--- src/rtl/ml_l3_trig_ctrl.sv ---
// Shutter-trigger controller for ml_l3_pulse_gen: debounces the release key and
// issues single-cycle trig strobes, either one per press or as a timed interval series.
module ml_l3_trig_ctrl #(
  parameter int unsigned CLK_FREQ    = 50_000_000,
  parameter int unsigned DEBOUNCE_MS = 20,
  parameter int unsigned MIN_GAP_MS  = 100
) (
  input  logic       clk_50M,
  input  logic       rst_n,
  input  logic       key_n,
  input  logic       mode,
  input  logic [7:0] interval_s,
  input  logic [7:0] shots,
  output logic       trig,
  output logic       busy,
  output logic [7:0] shot_cnt
);

  localparam logic [63:0] DB_CYC  = 64'(DEBOUNCE_MS) * 64'(CLK_FREQ) / 64'd1000;
  localparam logic [63:0] GAP_CYC = 64'(MIN_GAP_MS) * 64'(CLK_FREQ) / 64'd1000;
  localparam logic [63:0] IVL_MAX = 64'd255 * 64'(CLK_FREQ);

  localparam int DB_W  = $clog2(DB_CYC + 64'd1);
  localparam int CNT_W = $clog2(IVL_MAX + 64'd1);

  localparam logic [DB_W-1:0]  DB_LAST = DB_W'(DB_CYC - 64'd1);
  localparam logic [CNT_W-1:0] GAP_END = CNT_W'(GAP_CYC);
  localparam logic [CNT_W-1:0] CLK_CNT = CNT_W'(CLK_FREQ);

  localparam logic [1:0] IDLE = 2'd0;
  localparam logic [1:0] FIRE = 2'd1;
  localparam logic [1:0] GAP  = 2'd2;
  localparam logic [1:0] WAIT = 2'd3;

  logic             key_meta_q, key_meta_d;
  logic             key_sync_q, key_sync_d;
  logic             key_lvl_q, key_lvl_d;
  logic [DB_W-1:0]  deb_cnt_q, deb_cnt_d;
  logic             press_q, press_d;

  logic [1:0]       state_q, state_d;
  logic             trig_q, trig_d;
  logic [7:0]       shot_cnt_q, shot_cnt_d;
  logic [CNT_W-1:0] tmr_q, tmr_d;
  logic             abort_q, abort_d;
  logic             mode_q, mode_d;
  logic [7:0]       shots_q, shots_d;
  logic [CNT_W-1:0] ivl_cyc_q, ivl_cyc_d;
  logic [7:0]       ivl_eff;

  // The debounce counter only runs while the synced level disagrees with the
  // accepted level, so any bounce back to the accepted level restarts it.
  always_comb begin
    key_meta_d = key_n;
    key_sync_d = key_meta_q;
    key_lvl_d  = key_lvl_q;
    deb_cnt_d  = '0;
    press_d    = 1'b0;
    if (key_sync_q != key_lvl_q) begin
      if (deb_cnt_q == DB_LAST) begin
        key_lvl_d = key_sync_q;
        press_d   = ~key_sync_q;
      end else begin
        deb_cnt_d = deb_cnt_q + DB_W'(1);
      end
    end
  end

  assign ivl_eff = (interval_s == 8'd0) ? 8'd1 : interval_s;

  // tmr is zero in the trig cycle, so GAP and WAIT both measure from the strobe.
  always_comb begin
    state_d    = state_q;
    trig_d     = 1'b0;
    shot_cnt_d = shot_cnt_q;
    tmr_d      = tmr_q + CNT_W'(1);
    abort_d    = abort_q | press_q;
    mode_d     = mode_q;
    shots_d    = shots_q;
    ivl_cyc_d  = ivl_cyc_q;
    case (state_q)
      IDLE: begin
        abort_d = 1'b0;
        tmr_d   = '0;
        if (press_q) begin
          state_d    = FIRE;
          trig_d     = 1'b1;
          mode_d     = mode;
          shots_d    = shots;
          ivl_cyc_d  = CNT_W'(ivl_eff) * CLK_CNT;
          shot_cnt_d = 8'd1;
        end
      end
      FIRE: state_d = GAP;
      GAP: begin
        if (tmr_q == GAP_END) begin
          if (abort_d || !mode_q || (shots_q != 8'd0 && shot_cnt_q == shots_q)) begin
            state_d = IDLE;
          end else begin
            state_d = WAIT;
          end
        end
      end
      WAIT: begin
        if (abort_d) begin
          state_d = IDLE;
        end else if (tmr_q >= ivl_cyc_q - CNT_W'(1)) begin
          state_d    = FIRE;
          trig_d     = 1'b1;
          shot_cnt_d = shot_cnt_q + 8'd1;
          tmr_d      = '0;
        end
      end
      default: state_d = IDLE;
    endcase
  end

  always_ff @(posedge clk_50M or negedge rst_n) begin
    if (!rst_n) begin
      key_meta_q <= 1'b1;
      key_sync_q <= 1'b1;
      key_lvl_q  <= 1'b1;
      deb_cnt_q  <= '0;
      press_q    <= 1'b0;
      state_q    <= IDLE;
      trig_q     <= 1'b0;
      shot_cnt_q <= 8'd0;
      tmr_q      <= '0;
      abort_q    <= 1'b0;
      mode_q     <= 1'b0;
      shots_q    <= 8'd0;
      ivl_cyc_q  <= '0;
    end else begin
      key_meta_q <= key_meta_d;
      key_sync_q <= key_sync_d;
      key_lvl_q  <= key_lvl_d;
      deb_cnt_q  <= deb_cnt_d;
      press_q    <= press_d;
      state_q    <= state_d;
      trig_q     <= trig_d;
      shot_cnt_q <= shot_cnt_d;
      tmr_q      <= tmr_d;
      abort_q    <= abort_d;
      mode_q     <= mode_d;
      shots_q    <= shots_d;
      ivl_cyc_q  <= ivl_cyc_d;
    end
  end

  assign trig     = trig_q;
  assign busy     = (state_q != IDLE);
  assign shot_cnt = shot_cnt_q;

endmodule

--- config.mk ---
export PLATFORM = ihp-sg13g2
export DESIGN_NAME = ml_l3_trig_ctrl
export DESIGN_NICKNAME = d
export VERILOG_FILES = /design/src/rtl/ml_l3_trig_ctrl.sv
export SDC_FILE = /design/constraint.sdc
export NUM_CORES = 1
export LEC_CHECK = 0
export BUFFER_PORTS_ARGS = -buffer_cell sg13g2_buf_2
export CORE_ASPECT_RATIO = 0.9
export CORE_MARGIN = 20
export CORE_UTILIZATION = 55
export DETAILED_ROUTE_END_ITERATION = 10
export GPL_ROUTABILITY_DRIVEN = 0
export HOLD_SLACK_MARGIN = 0.1
export PLACE_DENSITY = 0.75
export SYNTH_ARGS = -nofsm -noshare
export SYNTH_HDL_FRONTEND = slang
export SYNTH_SLANG_ARGS = --single-unit
--- constraint.sdc ---
create_clock -name clk_50M -period 2.5 [get_ports clk_50M]
set_input_delay 0.125 -clock clk_50M [delete_from_list [all_inputs] [get_ports clk_50M]]
set_output_delay 0.125 -clock clk_50M [all_outputs]
set_load 0.01 [all_outputs]
==> summary.txt, run 1 <==
Drt
  – Vias per Instance: approximately 6.7
  – Per-cell routed wire length: approximately 25 µm
  – Final antenna-violating net count: 0
  – Drc violations: 0
  – Metal2 Wirelength: about 19000 µm
  – DR iter-0 viols: around 640
  – Metal3 WL: roughly 18000 µm
  – Final wirelength: roughly 40000 µm
  – Pre-antenna DRT Iters: 5
  – DR WL Metal4: about 2500 µm
  – Routed vias: ~11000

Power
  – Tot Pwr: between 5000 and 6000 µW
  – Maximum vdd drop: roughly 7.2 mV
  – Pwr Density: roughly 250 nW/µm²
  – Static leakage: around 0.9 µW

Timing
  – Setup Skew: around 0.0050 ns
  – Worst rel slew slack: 82.7%
  – Max-fanout violation count: 1
  – Final Hold Viols: 0
  – Final period util: between 90% and 100%
  – Peak Freq: 421 MHz
  – Slew @ Worst Pin: between 0.4 and 0.5 ns
  – # setup viols final: 0
  – Crit path time final: ~2.4 ns
  – Worst setup margin: between 0.1 and 0.15 ns
  – Max-slew violations: 0
  – Worst hold-check slack: slightly below 0.2 ns

Outcome
  – Status: complete, but fails checks
  – Violated checks: max-fanout violations

Global route
  – First-pass GRT wire length: between 60000 and 70000 µm
  – Tot GR Track Use: 10.4%
  – Vias in the first global route: a little over 10000
  – Initial antenna violation count: 0
  – Pin count of the biggest net entering global routing: 17
  – Overflow after GRT: 0

Clocking
  – H-tree levels: 4
  – Clk pin slew, worst setup/hold paths: 0.03 ns
  – CTS Buf Count: 17
  – Clock Tree Root: buf_8
  – CTS tree: done
  – CTS Buffer Depth: 2
  – Worst-Skew Late Latency: about 0.29 ns
  – Clk sinks: between 100 and 150

Floorplan
  – Initial Util: 56.4%
  – # IOs: 30
  – Die X: roughly 230 µm
  – Site row count: 45
  – Die area: 50000 µm²
  – Die height: between 200 and 250 µm
  – Core ar.: approximately 33000 µm²
  – N_taps: 0

Logic synthesis
  – Synth cell types: 35
  – Syn_area_per_cell: ~13 µm²
  – Post-Syn Area: about 19000 µm²
  – Mapped Cells: ~1400
  – Syn_nets: 1454
  – Synth warnings: 1
  – Synth Register Bits: roughly 110
  – Seq/Total Area, Yosys: 28.0%

Critical path
  – Reg2Reg Capture Point: tmr_q[6]
  – Critical Path Start Type: flop
  – Worst Reg-to-Reg Cells: 14
  – Crit path DAT: between 2 and 3 ns
  – Crit path from: ivl_cyc_q[7]
  – Worst-path fanout max: 8
  – Reg-to-reg setup timing slack: roughly 0.12 ns
  – Critical Path End Type: flop
  – Crit path capture: tmr_q[6]
  – WS Path Type: flop to flop
  – Worst r2r src: ivl_cyc_q[7]
  – Worst EP required: approximately 2.7 ns

Job
  – Maxcap violations: 0

Min path
  – Min-Delay Path Class: flop to flop

Final layout
  – Area delta synth->final: 9.70%
  – Final Net Count: 1593
  – Post-Route Utilization: around three fifths
  – Layout cell share with drive strength beyond 1: 5.77%
  – # diodes: 0

Place
  – HPWL after DPL: between 30000 and 40000 µm
  – Port-buffer cells: 29
  – Pre-CTS setup slack: -0.0240 ns
final cells by class:
| type | instances | area, µm² |
|---|---|---|
| Clock buffer | 17 | 749 |
| Sequential cell | 106 | 5190 |
| Inverter | 47 | 256 |
| Timing Repair Buffer | 264 | 2230 |
| Fill cell | 1781 | 12500 |
| Clock inverter | 6 | 32.7 |
| Multi-Input combinational cell | 1137 | 11900 |
worst min-delay path by stage:
stage / start / to / cells past startpoint
3_3_place_gp: key_meta_q / key_sync_q / 0
6_report: key_meta_q / key_sync_q / 0
2_1_floorplan: key_n / key_meta_q / 1
4_1_cts: key_meta_q / key_sync_q / 0
3_5_place_dp: key_meta_q / key_sync_q / 0
5_1_grt: key_meta_q / key_sync_q / 0
stage by stage:
| stage | instance area [µm²] | TNS (ns) | instances |
|---|---|---|---|
| finish | 20300 | 0 | 1577 |
| global route | 20300 | -0.0601 | 1577 |
| CTS | 20200 | 0 | 1570 |
| detailed placement | 19200 | -0.0240 | 1536 |
| global placement | 19200 | 0 | 1536 |
| floorplan | 18500 | 0 | 1434 |
cells in the final DEF, fill, tap and decap left out, drive strengths merged:
cell type,instances
and3,17
mux4,1
xor2,54
xnor2,108
nor4,27
nand2b,32
and4,12
nor3,39
nand3b,13
dlygate4sd3,11
dfrbpq,106
a221oi,41
or2,18
o21ai,140
a21oi,79
nand3,53
mux2,28
inv,53
and2,38
nor2b,34
a22oi,46
or3,12
nand2,123
a21o,26
nand4,23
buf,270
or4,12
nor2,161
report_power, final:
part / internal (µW) / total (µW) / switching [µW]
Clock: 964 / 1440 / 477
Combinational: 546 / 1350 / 805
Sequential: 2250 / 2260 / 8.17
kinds of logic (layout without fill, tap and decap cells):
logic type	after synthesis	in the layout	synth area share (%)
XOR/XNOR	162	162	12.7
AND/OR/NAND/NOR	614	614	29.7
multiplexers	29	29	2.95
flip-flops	106	106	28.0
buffers and inverters	191	334	8.22
AO/OA/AOI/OAI	332	332	18.4
routing by layer:
metal | part of all wire [%] | vias to the layer above | track usage [%]
Metal1 | - | 5309 | -
Metal2 | 48 | 4849 | 25.0
Metal3 | 45 | 416 | 17.0
Metal4 | 6.4 | 6 | 0.363
Metal5 | 0.31 | - | 0.0898
registers in the layout, indices dropped and copies added (netlist names):
signal	flops
ivl_cyc_q	27
press_q	1
shot_cnt	8
shots_q	8
state_q	2
key_meta_q	1
key_lvl_q	1
key_sync_q	1
tmr_q	34
mode_q	1
trig	1
abort_q	1
deb_cnt_q	20
cells in the mapped netlist:
cell type	number	area [µm²]
and2_1	38	345
nand3b_1	13	165
nor3_1	35	318
buf_8	5	118
o21ai_1	140	1270
or2_1	18	163
inv_1	47	256
a21oi_1	79	717
nand2_1	121	878
nor4_1	24	261
xnor2_1	108	1570
nor3_2	4	65.3
a21o_1	26	330
buf_16	1	45.4
and3_1	17	216
buf_1	106	769
and4_1	12	174
nor2b_1	34	308
nand3_1	53	481
buf_2	24	218
nor2_1	161	1170
mux4_1	1	38.1
dfrbpq_1	106	5190
mux2_1	28	508
or4_1	12	174
or3_2	1	14.5
xor2_1	54	784
nand2_2	2	21.8
buf_4	8	116
or3_1	11	140
nor4_2	3	65.3
a22oi_1	46	499
a221oi_1	41	595
nand4_1	23	250
nand2b_1	32	290
repair_timing:
item / 4_1_cts / 5_1_grt
cloned: 0 / 0
hold buffers: 11 / 0
gates resized for setup: 1 / 13
pin swaps: 0 / 8
setup buffers: 0 / 7
endpoints found under the setup margin: 9 / 42
endpoints found under the hold margin: 13 / 0
worst max-delay path: stages (launching register included):
cell,delay [ns]
dfrbpq_1,0.18
or4_1,0.23
buf_1,0.14
or4_1,0.23
or3_1,0.18
xor2_1,0.13
nand2_1,0.07
nand4_1,0.15
a21oi_2,0.11
nor4_2,0.06
or3_2,0.21
a21o_1,0.13
or2_2,0.20
buf_2,0.14
nor2_1,0.08
Power figures use the tool's default switching activity.
==> inputs of run 2 (changes only) <==
Settings changed: SETUP_SLACK_MARGIN set to 0.5.
==> run 2 against run 1 <==
  * The flow still finishes with violations (max-fanout violations)
  * Core utilization up 8.2 points
  * Total power up 8.1%
  * Die area unchanged
  * Largest power group unchanged
  * Sequential share of layout area down 3.0 points
==> summary.txt, run 2 (synthesis gave the netlist of run 1 again) <==
Timing
  – Setup TNS Final: 0 ns
  – Worst rel slew slack: about 82%
  – Crit path time final: approximately 2.5 ns
  – RSZ-0062 raised after global routing: true
  – # setup viols final: 0
  – Final Hold Viols: 0
  – Max-slew violations: 0
  – Peak Freq: between 400 and 500 MHz
  – Setup Skew: 0.00981 ns
  – Slew @ Worst Pin: about 0.46 ns
  – Max-fanout violation count: 1
  – Final period util: 99.4%
  – Worst hold-check slack: a little over 0.2 ns

Drt
  – DR iter-0 viols: between 1000 and 1500
  – Drc violations: 0
  – Vias per Instance: about 6.7
  – Final wirelength: 45700 µm
  – Routed vias: 11800
  – Per-cell routed wire length: between 20 and 30 µm
  – Final antenna-violating net count: 0
  – Pre-antenna DRT Iters: 4

Final layout
  – Top reg by flops: tmr_q
  – Max FFs per register: 34
  – Area delta synth->final: 24.2%
  – Final cell count without fillers: roughly 1800
  – Highest-count cells in the layout ignoring fill and taps: 301 x buf_1, 140 x o21ai_1, 125 x nor2_1, 111 x nand2_1, 108 x xnor2_1
  – Post-Route Utilization: between 70% and 80%
  – Commonest non-fill, non-tap cell in the layout: buf_1
  – Layout cell share with drive strength beyond 1: 15.4%
  – Final Net Count: roughly 1800
  – Biggest regs: tmr_q: 34 flops, ivl_cyc_q: 27 flops, deb_cnt_q: 20 flops
  – # diodes: 0

Global route
  – Pin count of the biggest net entering global routing: 17
  – Overflow after GRT: 0
  – Tot GR Track Use: between 10% and 20%
  – First-pass GRT wire length: around 66000 µm
  – Vias in the first global route: between 10000 and 15000
  – Initial antenna violation count: 0

Clocking
  – CTS Buffer Depth: 2
  – CTS tree: done
  – CTS Buf Count: 17
  – Worst-Skew Late Latency: around 0.3 ns
  – H-tree levels: 4
  – Clock Tree Root: buf_8
  – Clk sinks: 106
  – Clk pin slew, worst setup/hold paths: 0.03 ns

Floorplan
  – N_taps: 0
  – Die X: about 230 µm
  – Die height: around 210 µm
  – Die area: roughly 50000 µm²
  – Core ar.: about 33000 µm²
  – Initial Util: a little under three fifths
  – # IOs: 30
  – Site row count: 45

Power
  – Static leakage: around 0.8 µW
  – Pwr Density: 238 nW/µm²
  – Tot Pwr: roughly 5500 µW
  – Maximum vdd drop: approximately 8.8 mV

Critical path
  – Critical Path End Type: flop
  – WS Path Type: flop to flop
  – Crit path DAT: ~2.7 ns
  – Worst EP required: about 2.7 ns
  – Worst-path fanout max: 7
  – Reg-to-reg setup timing slack: around 0.016 ns
  – Critical Path Start Type: flop

Place
  – HPWL after DPL: ~31000 µm
  – Port-buffer cells: 29
  – Placed Cells: 1517

Job
  – Maxcap violations: 0

Min path
  – Min-Delay Path Class: flop to flop

Outcome
  – Violated checks: max-fanout violations
  – Status: complete, but fails checks
-- run 2: stage by stage --
step,setup WS [ns],instance area (µm²)
after detailed placement,-0.0362,19200
after CTS,0.176,21100
final,0.0159,23000
after floorplan,0.125,18800
after global placement,0.0458,19200
after global routing,-0.139,23000
-- run 2: power by group --
part / internal, µW / switching (µW)
registers: 2250 / 8.65
clock network: 965 / 496
logic: 775 / 966
-- run 2: worst max-delay path: stages, from the launching register on --
cell and delay (ns):
dfrbpq_1 0.17, or4_1 0.22, nor4_2 0.14, nand3_1 0.11
buf_2 0.12, buf_4 0.10, nor4_1 0.33, nor2_1 0.09
nor2b_1 0.11, a221oi_1 0.10, nor3_1 0.26, and2_1 0.15
a21o_1 0.09, or2_2 0.15, buf_1 0.11, buf_8 0.08
nor2_1 0.03
-- run 2: layout make-up --
type	instances	area, µm²
multi-input cells	1137	12300
fillers	1488	9810
flip-flops and latches	106	5200
clock buffers	17	749
repair buffers	451	4510
clock inverters	6	32.7
inverters	47	261
-- run 2: layer usage --
layer | global-route usage (%) | wire length, µm
Metal2 | 26.6 | 21600
Metal3 | 17.4 | 19400
Metal4 | 0.550 | 4360
Metal5 | 0 | 216
-- run 2: final timing paths --
check | from | cells past startpoint | endpoint
max in group asynchronous | rst_n | 5 | ivl_cyc_q[24]
min reg2reg | key_meta_q | 0 | key_sync_q
max reg2reg | ivl_cyc_q[7] | 16 | tmr_q[23]
min in group asynchronous | rst_n | 2 | deb_cnt_q[14]
max | ivl_cyc_q[7] | 16 | tmr_q[23]
min | key_meta_q | 0 | key_sync_q
-- run 2: what timing repair did --
action,4_1_cts,5_1_grt
setup endpoints to repair,57,63
endpoints found under the hold margin,11,0
resized for setup,62,159
hold buffers,11,0
pin swaps,59,137
setup buffers,83,130
==> inputs of run 3 (changes only) <==
Settings changed: PLACE_DENSITY 0.75 to 0.74, SKIP_LAST_GASP set to 1.
==> run 3 against run 2 <==
  * The flow still finishes with violations (max-fanout violations)
  * Non-clock buffer count down 22
  * Sequential share of layout area is 0.088 points higher
  * Critical path depth is 2 higher
  * Routed wire length decreased by 2.7%
  * Register-to-register slack improved by 0.12 ns
  * Final area down 0.46%
  * Clock skew shrank 0.0029 ns
  * Clock-buffer cell count stayed put
  * First-iteration DRC count is 22% lower
  * Sequential power hardly changed
  * Critical path type unchanged
  * Critical endpoint is now state_q[1]
==> summary.txt, run 3 (synthesis gave the netlist of run 1 again) <==
Clocking
  – H-tree levels: 4
  – Clock Tree Root: buf_8
  – CTS Buf Count: 17
  – Clk sinks: around 110
  – CTS tree: done
  – Clk pin slew, worst setup/hold paths: 0.03 ns
  – Worst-Skew Late Latency: around 0.3 ns
  – CTS Buffer Depth: 2

Outcome
  – Violated checks: max-fanout violations
  – Status: complete, but fails checks

Drt
  – Per-cell routed wire length: around 26 µm
  – Vias per Instance: 6.67
  – Routed vias: between 10000 and 15000
  – Final wirelength: about 44000 µm
  – Drc violations: 0
  – Pre-antenna DRT Iters: 5
  – Metal3 WL: 18800 µm
  – Metal2 Wirelength: approximately 22000 µm
  – Final antenna-violating net count: 0
  – DR WL Metal4: around 3700 µm
  – DR iter-0 viols: between 900 and 1000

Final layout
  – Highest-count cells in the layout ignoring fill and taps: 274 x buf_1, 140 x o21ai_1, 113 x nor2_1, 112 x nand2_1, 108 x xnor2_1
  – Fin area: ~23000 µm²
  – Biggest regs: tmr_q: 34 flops, ivl_cyc_q: 27 flops, deb_cnt_q: 20 flops
  – Area delta synth->final: 23.6%
  – Layout cell share with drive strength beyond 1: between 10% and 20%
  – Top reg by flops: tmr_q
  – Max FFs per register: 34
  – # diodes: 0
  – Final Net Count: about 1800
  – Post-Route Utilization: 69.8%
  – # fillers: between 1500 and 2000
  – Commonest non-fill, non-tap cell in the layout: buf_1

Floorplan
  – Die area: 50000 µm²
  – N_taps: 0
  – Die X: about 230 µm
  – Site row count: 45
  – # IOs: 30
  – Core ar.: about 33000 µm²
  – Die height: around 210 µm
  – Initial Util: between 50% and 60%

Timing
  – Max-fanout violation count: 1
  – RSZ-0062 raised after global routing: true
  – Max-slew violations: 0
  – Slew @ Worst Pin: between 0.4 and 0.5 ns
  – Peak Freq: about 420 MHz
  – Setup Skew: approximately 0.0070 ns
  – Crit path time final: ~2.4 ns
  – # setup viols final: 0
  – Final Hold Viols: 0
  – Final period util: between 90% and 100%
  – Worst rel slew slack: between 80% and 90%

Min path
  – Hold path cells: 0
  – Hold path startpoint: key_meta_q
  – Min-Delay Path Class: flop to flop
  – Hold EP: key_sync_q

Power
  – Pwr Density: around 240 nW/µm²
  – Maximum vdd drop: 5.51 mV
  – Static leakage: 0.790 µW

Critical path
  – Crit path DAT: ~2.5 ns
  – Critical Path Start Type: flop
  – Worst EP required: 2.67 ns
  – Worst r2r src: ivl_cyc_q[7]
  – CP max stage cell: or4_1
  – Worst-path fanout max: 7
  – CP peak stage delay: 0.22 ns
  – Critical Path End Type: flop
  – Reg2Reg Capture Point: state_q[1]
  – CP bufs+invs: 6
  – Crit-path cells: or4_1 > nor4_2 > nand3_1 > buf_2 > buf_8 > o21ai_1 > a221oi_1 > and3_1 > o21ai_1 > nor4_2 > or3_2 > buf_2 > buf_1 > buf_2 > a21oi_2 > buf_1 > a21oi_1 > o21ai_1
  – Reg-to-reg setup timing slack: 0.14 ns
  – WS Path Type: flop to flop
  – Crit path max-delay family: simple AND/OR/NAND/NOR gates
  – Worst Reg-to-Reg Cells: 18

Place
  – HPWL after DPL: slightly above 30000 µm
  – Port-buffer cells: 29
  – Post-DP Area: between 15000 and 20000 µm²

Global route
  – Overflow after GRT: 0
  – Pin count of the biggest net entering global routing: 17
  – Initial antenna violation count: 0
  – Vias in the first global route: between 10000 and 15000
  – First-pass GRT wire length: 66600 µm
  – Tot GR Track Use: roughly 11%

Job
  – Maxcap violations: 0
-- run 3: changes by cell type in the layout (fill, tap and decap cells not counted), sizes merged --
| cell | before | now |
|---|---|---|
| buf | 457 | 435 |
-- run 3: repair_timing --
item / CTS / global route
endpoints found under the hold margin: 14 / 0
endpoints found under the setup margin: 57 / 64
setup buffers: 97 / 95
pin swaps: 85 / 102
gates resized for setup: 94 / 130
hold buffers: 11 / 0
-- run 3: how the worst max path moves through the flow --
stage	from	end	slack, ns	cells past startpoint
2_1_floorplan	ivl_cyc_q[8]	tmr_q[7]	0.12	18
3_3_place_gp	interval_s[1]	ivl_cyc_q[32]	0.009	14
3_5_place_dp	ivl_cyc_q[7]	tmr_q[10]	-0.01	15
4_1_cts	ivl_cyc_q[7]	tmr_q[3]	0.19	16
5_1_grt	ivl_cyc_q[7]	state_q[1]	0.02	18
6_report	ivl_cyc_q[7]	state_q[1]	0.14	18
-- run 3: cell type report --
class	count	area, µm²	area share [%]
Clock buffer	17	749	3.27
Clock inverter	6	32.7	0.143
Inverter	47	263	1.15
Multi-Input combinational cell	1137	12300	53.6
Sequential cell	106	5190	22.7
Timing Repair Buffer	429	4380	19.1
-- run 3: per-layer routing --
metal / GRT usage (%) / up-vias / share of wire [%]
Metal1: - / 5656 / -
Metal3: 17.1 / 638 / 42
Metal2: 27.8 / 5309 / 49
Metal5: 0 / - / 0.33
Metal4: 0.328 / 20 / 8.3
-- run 3: worst reg2reg max path, stage by stage (launching register included) --
cell	delay (ns)
dfrbpq_1	0.17
or4_1	0.22
nor4_2	0.16
nand3_1	0.12
buf_2	0.12
buf_8	0.09
o21ai_1	0.12
a221oi_1	0.11
and3_1	0.11
o21ai_1	0.14
nor4_2	0.08
or3_2	0.20
buf_2	0.09
buf_1	0.07
buf_2	0.08
a21oi_2	0.09
buf_1	0.10
a21oi_1	0.06
o21ai_1	0.09
-- run 3: power breakdown --
part,total (µW),internal (µW),switching (µW)
Combinational,1820,827,994
Sequential,2260,2250,8.12
Clock,1460,966,492
-- run 3: metrics by stage --
stage | worst slack, ns | hold WS, ns | total power (µW) | cells | setup TNS [ns]
2_1_floorplan | 0.125 | 0.176 | 3290 | 1434 | 0
3_3_place_gp | 0.00863 | 0.184 | 3570 | 1516 | 0
3_5_place_dp | -0.0148 | 0.188 | 3590 | 1516 | -0.187
4_1_cts | 0.191 | 0.197 | 5230 | 1647 | 0
5_1_grt | 0.0232 | 0.203 | 5760 | 1742 | 0
6_report | 0.139 | 0.195 | 5540 | 1742 | 0
